**src/rtl/branch_pkg.sv**
```systemverilog
// rtl/branch_pkg.sv - shared types and constants for branch resolution and predictor training
package branch_pkg;

  typedef enum logic {
    IDLE     = 1'b0,
    REDIRECT = 1'b1
  } br_res_state_e;

  localparam logic [31:0] INSTR_BYTES = 32'd4;

  typedef struct packed {
    logic        valid;
    logic [31:0] pc;
    logic [31:0] target;
    logic        taken;
  } br_update_t;

endpackage

```
**src/rtl/sat_counter.sv**
```systemverilog
// rtl/sat_counter.sv - up counter that sticks at all-ones instead of wrapping
module sat_counter #(
  parameter int W = 32
) (
  input  logic         i_clk,
  input  logic         i_rst,
  input  logic         i_inc,
  output logic [W-1:0] o_count
);

  localparam logic [W-1:0] MAX = {W{1'b1}};
  localparam logic [W-1:0] ONE = {{(W-1){1'b0}}, 1'b1};

  always_ff @(posedge i_clk or posedge i_rst) begin
    if (i_rst) begin
      o_count <= '0;
    end else if (i_inc && (o_count != MAX)) begin
      o_count <= o_count + ONE;
    end
  end

endmodule

```
**src/rtl/branch_resolution_unit.sv**
```systemverilog
// rtl/branch_resolution_unit.sv - checks resolved branches against their prediction, trains the predictor, redirects fetch
module branch_resolution_unit
  import branch_pkg::*;
#(
  parameter int CNT_W = 32
) (
  input  logic             i_clk,
  input  logic             i_rst,
  input  logic             i_res_valid,
  input  logic [31:0]      i_res_pc,
  input  logic             i_res_taken,
  input  logic [31:0]      i_res_target,
  input  logic             i_prd_taken,
  input  logic [31:0]      i_prd_target,
  output logic             o_br_update_valid,
  output logic [31:0]      o_br_update_pc,
  output logic [31:0]      o_br_update_target,
  output logic             o_br_update_taken,
  output logic             o_flush,
  output logic             o_redirect_valid,
  output logic [31:0]      o_redirect_pc,
  input  logic             i_redirect_ready,
  output logic             o_busy,
  output logic [CNT_W-1:0] o_cnt_branches,
  output logic [CNT_W-1:0] o_cnt_mispredicts
);

  br_res_state_e state, state_next;
  br_update_t    update;
  logic          accept;
  logic          mispredict;
  logic          accept_mis;
  logic [31:0]   correct_pc;
  logic          flush;
  logic [31:0]   redirect_pc;

  // While a redirect is pending everything arriving is wrong-path and ignored.
  always_comb begin
    accept     = i_res_valid && (state == IDLE);
    mispredict = (i_res_taken != i_prd_taken)
               | (i_res_taken & i_prd_taken & (i_res_target != i_prd_target));
    accept_mis = accept && mispredict;
    correct_pc = i_res_taken ? i_res_target : (i_res_pc + INSTR_BYTES);
  end

  always_comb begin
    state_next = state;
    case (state)
      IDLE:     if (accept_mis) state_next = REDIRECT;
      REDIRECT: if (i_redirect_ready) state_next = IDLE;
      default:  state_next = IDLE;
    endcase
  end

  always_ff @(posedge i_clk or posedge i_rst) begin
    if (i_rst) begin
      state <= IDLE;
    end else begin
      state <= state_next;
    end
  end

  always_ff @(posedge i_clk or posedge i_rst) begin
    if (i_rst) begin
      update      <= '0;
      flush       <= 1'b0;
      redirect_pc <= '0;
    end else begin
      update.valid <= accept;
      flush        <= accept_mis;
      if (accept) begin
        update.pc     <= i_res_pc;
        update.target <= i_res_target;
        update.taken  <= i_res_taken;
      end
      if (accept_mis) begin
        redirect_pc <= correct_pc;
      end
    end
  end

  sat_counter #(.W(CNT_W)) u_cnt_branches (
    .i_clk   (i_clk),
    .i_rst   (i_rst),
    .i_inc   (accept),
    .o_count (o_cnt_branches)
  );

  sat_counter #(.W(CNT_W)) u_cnt_mispredicts (
    .i_clk   (i_clk),
    .i_rst   (i_rst),
    .i_inc   (accept_mis),
    .o_count (o_cnt_mispredicts)
  );

  // The state register doubles as the redirect-valid and busy flops.
  assign o_br_update_valid  = update.valid;
  assign o_br_update_pc     = update.pc;
  assign o_br_update_target = update.target;
  assign o_br_update_taken  = update.taken;
  assign o_flush            = flush;
  assign o_redirect_valid   = (state == REDIRECT);
  assign o_redirect_pc      = redirect_pc;
  assign o_busy             = (state == REDIRECT);

endmodule

```
**config.mk**
```make
export PLATFORM = ihp-sg13g2
export DESIGN_NAME = branch_resolution_unit
export DESIGN_NICKNAME = d
export VERILOG_FILES = /design/src/rtl/branch_pkg.sv /design/src/rtl/sat_counter.sv /design/src/rtl/branch_resolution_unit.sv
export SDC_FILE = /design/constraint.sdc
export NUM_CORES = 1
export LEC_CHECK = 0
export BUFFER_PORTS_ARGS = -buffer_cell sg13g2_buf_2
export CORE_MARGIN = 24
export CORE_UTILIZATION = 57
export CTS_CLUSTER_DIAMETER = 50
export CTS_CLUSTER_SIZE = 8
export DETAILED_ROUTE_END_ITERATION = 6
export HOLD_SLACK_MARGIN = 0.05
export PLACE_DENSITY = 0.85
export SLEW_MARGIN = 20
export SYNTH_ARGS = -nofsm -noshare
export SYNTH_HDL_FRONTEND = slang
export SYNTH_SLANG_ARGS = --single-unit
```
**constraint.sdc**
```tcl
create_clock -name i_clk -period 7.4 [get_ports i_clk]
set_input_delay 1.11 -clock i_clk [delete_from_list [all_inputs] [get_ports i_clk]]
set_output_delay 1.11 -clock i_clk [all_outputs]
set_load 0.01 [all_outputs]
```
==> results of run 1 <==
[cell type report]
cell class	count	area, sq um	share of cell area (%)
flip-flops and latches	164	8030	43.0
inverters	12	65.3	0.350
clock buffers	49	1500	8.06
repair buffers	330	2880	15.4
clock inverters	4	21.8	0.117
multi-input cells	496	6160	33.0
[synthesized netlist by cell type]
master | count | area share (%)
sg13g2_a21o_1 | 3 | 0.26
sg13g2_a21oi_1 | 3 | 0.19
sg13g2_a21oi_2 | 1 | 0.099
sg13g2_and2_1 | 9 | 0.56
sg13g2_and3_1 | 2 | 0.17
sg13g2_and4_1 | 9 | 0.89
sg13g2_buf_1 | 33 | 1.6
sg13g2_buf_2 | 7 | 0.43
sg13g2_buf_4 | 4 | 0.40
sg13g2_dfrbpq_1 | 164 | 55
sg13g2_inv_1 | 12 | 0.45
sg13g2_mux2_1 | 102 | 13
sg13g2_nand2_1 | 61 | 3.0
sg13g2_nand2b_1 | 7 | 0.43
sg13g2_nand3_1 | 44 | 2.7
sg13g2_nand3b_1 | 1 | 0.087
sg13g2_nand4_1 | 34 | 2.5
sg13g2_nor2_1 | 15 | 0.74
sg13g2_nor2_2 | 2 | 0.15
sg13g2_nor2b_1 | 1 | 0.062
sg13g2_nor3_1 | 14 | 0.87
sg13g2_nor3_2 | 3 | 0.33
sg13g2_nor4_1 | 29 | 2.2
sg13g2_nor4_2 | 3 | 0.45
sg13g2_o21ai_1 | 35 | 2.2
sg13g2_or2_1 | 3 | 0.19
sg13g2_or3_1 | 2 | 0.17
sg13g2_or4_1 | 1 | 0.099
sg13g2_xnor2_1 | 38 | 3.8
sg13g2_xor2_1 | 74 | 7.3
[cells by family after synthesis]
| family | count (synthesis) | share of synthesized area [%] |
|---|---|---|
| AND/OR/NAND/NOR | 240 | 15.7 |
| flip-flops | 164 | 54.9 |
| AO/OA/AOI/OAI | 42 | 2.72 |
| buffers and inverters | 56 | 2.92 |
| XOR/XNOR | 112 | 11.1 |
| multiplexers | 102 | 12.7 |
[worst min path at each step]
stage / to / startpoint / slack, ps / cells after the start
after global routing: u_cnt_branches.o_count[11] / u_cnt_branches.o_count[11] / 300 / 1
after floorplan: o_br_update_pc[10] / o_br_update_pc[10] / 290 / 2
after global placement: o_br_update_pc[5] / o_br_update_pc[5] / 270 / 2
after CTS: o_br_update_pc[5] / o_br_update_pc[5] / 290 / 2
final: o_br_update_pc[5] / o_br_update_pc[5] / 290 / 2
after detailed placement: o_br_update_pc[5] / o_br_update_pc[5] / 280 / 2
[routing by layer]
metal | global-route usage [%] | vias up
Metal1 | - | 3328
Metal4 | 0.298 | 0
Metal3 | 16.8 | 146
Metal2 | 27.8 | 3058
Metal5 | 0 | -
[worst max-delay path, cell delays in order]
cell	delay, ps
sg13g2_buf_2	80
sg13g2_xor2_1	110
sg13g2_nor4_1	250
sg13g2_nand4_1	190
sg13g2_nor4_2	300
sg13g2_nor2_1	120
sg13g2_buf_1	190
sg13g2_buf_1	190
sg13g2_buf_1	210
sg13g2_mux2_1	180
[stage by stage]
step	setup slack [ps]	cell area [sq um]	hold slack (ps)	total power, mW
3_5_place_dp	4330	17100	283	1.88
5_1_grt	4580	18700	300	2.90
6_report	4720	18700	288	2.80
2_1_floorplan	3290	14600	288	1.67
3_3_place_gp	4410	17100	274	1.87
4_1_cts	4730	18700	292	2.81
[registers in the layout, indices dropped and copies added, names as in the netlist]
name / cells
o_busy: 1
o_redirect_pc: 32
o_br_update_target: 32
u_cnt_branches.o_count: 32
o_br_update_valid: 1
o_flush: 1
o_br_update_taken: 1
u_cnt_mispredicts.o_count: 32
o_br_update_pc: 32
[power groups by stage]
stage               Clock (mW)  Combinational (mW)  Sequential [mW]
finish                   0.930               0.391             1.48
global route             0.983               0.422             1.49
CTS                      0.937               0.396             1.48
detailed placement           0               0.394             1.48
global placement             0               0.386             1.48
floorplan                    0               0.155             1.51
==> results.json, run 1 <==
{
  "outcome": "finished, violations left",
  "violations": "max-fanout violations",
  "grt_first_pass_wirelength_um": 52300,
  "seq_area_frac_synth_pct": 54.9,
  "share_clk_of_total_power_pct": 33.2,
  "switching_share_pct": 19.9,
  "routedLengthmetal2_um": 19300,
  "drt-wirelength-per-cell_um": 34.1,
  "tap_cells": 0,
  "synth-seq-cells": 164,
  "switch_pwr_mw": 0.557,
  "final.period_utilization_pct": 36.2,
  "syn_area_per_cell_sq_um": 20.4,
  "worst_setup_path_endpoint": "o_redirect_pc[11]",
  "critical_path.endpoint_type": "flop",
  "vdd_drop_max_mv": 2.54,
  "nFillCells": 979,
  "power_leakage_nw": 541,
  "fp.coreArea_sq_um": 24800,
  "power-per-cell-area_nw_per_um2": 150,
  "worst_ep_required_time_ps": 7650,
  "wl_metal3_um": 15600,
  "timing.reg2reg.worst_path_depth": 8,
  "worst_setup_path_class": "in2reg",
  "data_arrival_time_at_the_worst_slack_endpoint_ps": 2930,
  "cts_root_buf": "sg13g2_buf_8",
  "ctsLongestPathBuffers": 3,
  "number_of_drc_markers_after_the_initial_detailed_route_iteration": 351,
  "power.share.combinational_pct": 14.0,
  "startpoint_of_the_worst_setup_timing_path": "i_res_target[31]",
  "synthCells": 716,
  "final_net_count": 1155,
  "power_frac_seq_pct": 52.8,
  "pin_count_of_the_biggest_net_entering_global_routing": 17,
  "tightestPinTransition_ps": 402,
  "cts_resized": 0,
  "syn-num-nets": 818,
  "antenna_found_initial": 0,
  "synth.cell_area_sq_um": 14600,
  "p_int_mw": 2.24,
  "rows": 41,
  "tritoncts": "done",
  "port_buffers": 266,
  "period_needed_ps": 2680,
  "die_area_sq_um": 43300,
  "destination_of_the_worst_register_to_register_timing_path": "o_redirect_pc[11]",
  "die-height_um": 208,
  "cap_viol_max_count": 0,
  "cts.repair_timing.setup_buffer_count": 0,
  "tns_ps": 0,
  "dpl.hpwl_um": 28600,
  "synth.lib_cells_used.distinct": 30,
  "top_level_ports": 267,
  "yosysWarnings": 1,
  "track_usage_pct": 10.9,
  "routed-wl-metal4_um": 1050,
  "post_cts_hold_buffer_count": 0,
  "gpl.final_weighted_congestion": 0.574,
  "slew_violations": 0,
  "grt_setup_unrepaired": "false",
  "drv_fanout": 1,
  "route.top_layer_used": "Metal4",
  "cts.sink_count": 164,
  "final_core_util_pct": 75.4,
  "remaining_drc_errors": 0,
  "cts-htree-levels": 5,
  "first_global_vias": 6933,
  "reg2reg_setup_slack_ps": 5400,
  "mostFrequentLayoutCell": "sg13g2_buf_2",
  "dr_total_vias": 6532,
  "min-delay-path-class": "reg2reg",
  "viasPerCell": 6.19,
  "clock_skew_ps": 4.98,
  "max-slew-margin-rel_pct": 83.9,
  "post_layout_nonfiller_instances": 1055,
  "drive_gt1_share_pct": 30.7,
  "clkLatencyLatePin_ps": 370,
  "final-hold-violation-count": 0,
  "drt-pass1-iter-count": 4,
  "dpl.cell_count": 1002,
  "setup_viol_count_final": 0,
  "insertedDiodeCount": 0,
  "floorplan.die.width_um": 208,
  "grt_overflow_total": 0,
  "worstReg2RegStart": "o_busy",
  "initial_utilization_pct": 59.0,
  "max_clock_freq_ghz": 0.373,
  "syn2layout_area_growth_pct": 27.6,
  "critical_path.max_fanout": 8,
  "totalWireLength_um": 36000,
  "start_kind": "input port",
  "layout.cells.most_common_list": "sg13g2_buf_2, sg13g2_dfrbpq_1, sg13g2_mux2_1",
  "ant_nets": 0,
  "path_clk_slew_ps": 30,
  "cts-buffers-inserted": 49
}
(Power assumes the default switching activity.)
==> run 2: changes to the inputs <==
--- a/config.mk
+++ b/config.mk
@@ -5,14 +5,15 @@
 export SDC_FILE = /design/constraint.sdc
 export NUM_CORES = 1
 export LEC_CHECK = 0
+export ABC_AREA = 1
 export BUFFER_PORTS_ARGS = -buffer_cell sg13g2_buf_2
 export CORE_MARGIN = 24
-export CORE_UTILIZATION = 57
+export CORE_UTILIZATION = 53
 export CTS_CLUSTER_DIAMETER = 50
 export CTS_CLUSTER_SIZE = 8
 export DETAILED_ROUTE_END_ITERATION = 6
 export HOLD_SLACK_MARGIN = 0.05
-export PLACE_DENSITY = 0.85
+export PLACE_DENSITY = 0.8
 export SLEW_MARGIN = 20
 export SYNTH_ARGS = -nofsm -noshare
 export SYNTH_HDL_FRONTEND = slang
==> constraint.sdc (replaced) <==
create_clock -name i_clk -period 2.5 [get_ports i_clk]
set_input_delay 0.375 -clock i_clk [delete_from_list [all_inputs] [get_ports i_clk]]
set_output_delay 0.375 -clock i_clk [all_outputs]
set_load 0.01 [all_outputs]
==> results.json, run 2 <==
{
  "track_usage_pct": 11.1,
  "syn2layout_area_growth_pct": 38.4,
  "synth-seq-cells": 164,
  "tightestPinTransition_ps": 322,
  "routedLengthmetal2_um": 22500,
  "drt-pass1-iter-count": 5,
  "data_arrival_time_at_the_worst_slack_endpoint_ps": 3270,
  "hold_slack_ps": 156,
  "post-synth-top-count-cell": "sg13g2_nand2_1",
  "remaining_drc_errors": 0,
  "insertedDiodeCount": 0,
  "clock_skew_ps": 9.28,
  "routed-wl-metal4_um": 3140,
  "syn-num-nets": 993,
  "synth.cell_area_sq_um": 14700,
  "rows": 43,
  "power_leakage_nw": 597,
  "post_synth_main_area_contributors": "sg13g2_dfrbpq_1, sg13g2_nand2_1, sg13g2_o21ai_1",
  "post-route-worst-setup-slack_ps": -564,
  "slew_violations": 0,
  "synthDominantAreaCellType": "sg13g2_dfrbpq_1",
  "min-delay-path-class": "in2reg",
  "synthCells": 891,
  "die_area_sq_um": 46100,
  "crit_path_leading_delay_family": "buffers and inverters",
  "pre_cts_ws_ps": -181,
  "metal2_usage_in_global_routing_pct": 26.6,
  "grt_overflow_total": 0,
  "drv_fanout": 1,
  "tns_ps": -6940,
  "tap_cells": 0,
  "critical_path.max_fanout": 2,
  "drive_gt1_share_pct": 28.5,
  "worst_path_largest_cell_delay_ps": 190,
  "crit_path_frequent_cell": "sg13g2_buf_1",
  "outcome": "finished, violations left",
  "timing.critical_path.slowest_stage_cell": "sg13g2_dfrbpq_1",
  "clkLatencyLatePin_ps": 370,
  "top_area_cell_type_share_of_the_netlist_area_pct": 54.6,
  "cts-htree-levels": 5,
  "synth.lib_cells_used.distinct": 31,
  "worst_ep_required_time_ps": 2710,
  "post_layout_nonfiller_instances": 1407,
  "port_buffers": 266,
  "path_clk_slew_ps": 30,
  "top_level_ports": 267,
  "wl_metal3_um": 19800,
  "post_synth_most_frequent_cells": "sg13g2_nand2_1, sg13g2_dfrbpq_1, sg13g2_o21ai_1",
  "grt_first_pass_wirelength_um": 56500,
  "viasPerCell": 6.07,
  "groute.layer.metal4.usage_pct": 0.0484,
  "initial_utilization_pct": 54.4,
  "cts.sink_count": 164,
  "ys_dominant_reg_cell": "sg13g2_dfrbpq_1",
  "cap_viol_max_count": 0,
  "global_route.peak_usage_layer": "Metal2",
  "violations": "max-fanout violations, negative setup slack",
  "ant_nets": 0,
  "fp.coreArea_sq_um": 27100,
  "yosysWarnings": 1,
  "final.period_utilization_pct": 123,
  "vdd_drop_max_mv": 4.89,
  "number_of_drc_markers_after_the_initial_detailed_route_iteration": 727,
  "ctsLongestPathBuffers": 3,
  "dpl.cell_count": 1222,
  "worst_setup_path_class": "reg2reg",
  "power-per-cell-area_nw_per_um2": 405,
  "setup_viol_count_final": 40,
  "gpl.final_weighted_congestion": 0.611,
  "start_kind": "flop",
  "die-height_um": 215,
  "dpl.hpwl_um": 30400,
  "first_global_vias": 7729,
  "max-slew-margin-rel_pct": 87.2,
  "cts-buffers-inserted": 49,
  "grt_setup_unrepaired": "true",
  "final-hold-violation-count": 0,
  "mostFrequentLayoutCell": "sg13g2_buf_2",
  "antenna_found_initial": 0,
  "tritoncts": "done",
  "max_clock_freq_ghz": 0.326,
  "dr_total_vias": 8534,
  "layout.cells.most_common_list": "sg13g2_buf_2, sg13g2_buf_1, sg13g2_dfrbpq_1",
  "pin_count_of_the_biggest_net_entering_global_routing": 17,
  "final_net_count": 1507,
  "totalWireLength_um": 45600,
  "period_needed_ps": 3060,
  "floorplan.die.width_um": 215,
  "total_power_mw": 8.24,
  "syn_area_per_cell_sq_um": 16.5,
  "cp_num_buf_inv": 27,
  "seq_area_frac_synth_pct": 54.6,
  "gr-usage-metal3_pct": 18.5,
  "post_cts_hold_buffer_count": 0,
  "cts_root_buf": "sg13g2_buf_8",
  "drt-wirelength-per-cell_um": 32.4,
  "critical_path.endpoint_type": "flop"
}
-- run 2: metal layers --
metal	up-vias	part of all wire, %
Metal1	4043	-
Metal2	4046	49
Metal3	437	44
Metal4	8	6.9
Metal5	-	0.21
-- run 2: worst paths after layout --
check                                                  start                            to  slack, ps  cells after the start
worst max-delay path            u_cnt_mispredicts.o_count[2]  u_cnt_mispredicts.o_count[8]       -560                     35
worst min-delay path                        i_redirect_ready                        o_busy        160                      2
worst max register to register  u_cnt_mispredicts.o_count[2]  u_cnt_mispredicts.o_count[8]       -560                     35
worst min register to register        o_br_update_target[25]        o_br_update_target[25]        290                      2
max in group asynchronous                              i_rst            o_br_update_pc[12]       1400                      5
min in group asynchronous                              i_rst     u_cnt_branches.o_count[5]        410                      3
-- run 2: cell type report --
class	count	area, sq um
clock buffers	49	1500
clock inverters	4	21.8
fillers	1082	6700
inverters	118	651
multi-input cells	573	5770
flip-flops and latches	164	8040
repair buffers	499	4380
-- run 2: cell families after synthesis --
group / synth area share [%]
AND/OR/NAND/NOR: 17.1
buffers and inverters: 7.14
multiplexers: 2.59
flip-flops: 54.6
AO/OA/AOI/OAI: 10.7
XOR/XNOR: 7.89
-- run 2: where the power goes --
part | switching [mW] | internal, mW | total, mW
Clock | 0.912 | 1.90 | 2.81
Sequential | 0.158 | 4.06 | 4.21
Combinational | 0.684 | 0.530 | 1.21
-- run 2: metrics by stage --
stage          util, %  cell area, sq um
2_1_floorplan        -             14700
3_3_place_gp      64.7             17500
3_5_place_dp      64.7             17500
4_1_cts           71.4             19300
5_1_grt           75.2             20400
6_report          75.2             20400
-- run 2: what timing repair did --
item / in CTS / in global routing
endpoints found under the setup margin: 61 / 62
pin swaps: 10 / 17
setup buffers: 35 / 105
hold endpoints to repair: 0 / 0
resized for setup: 12 / 62
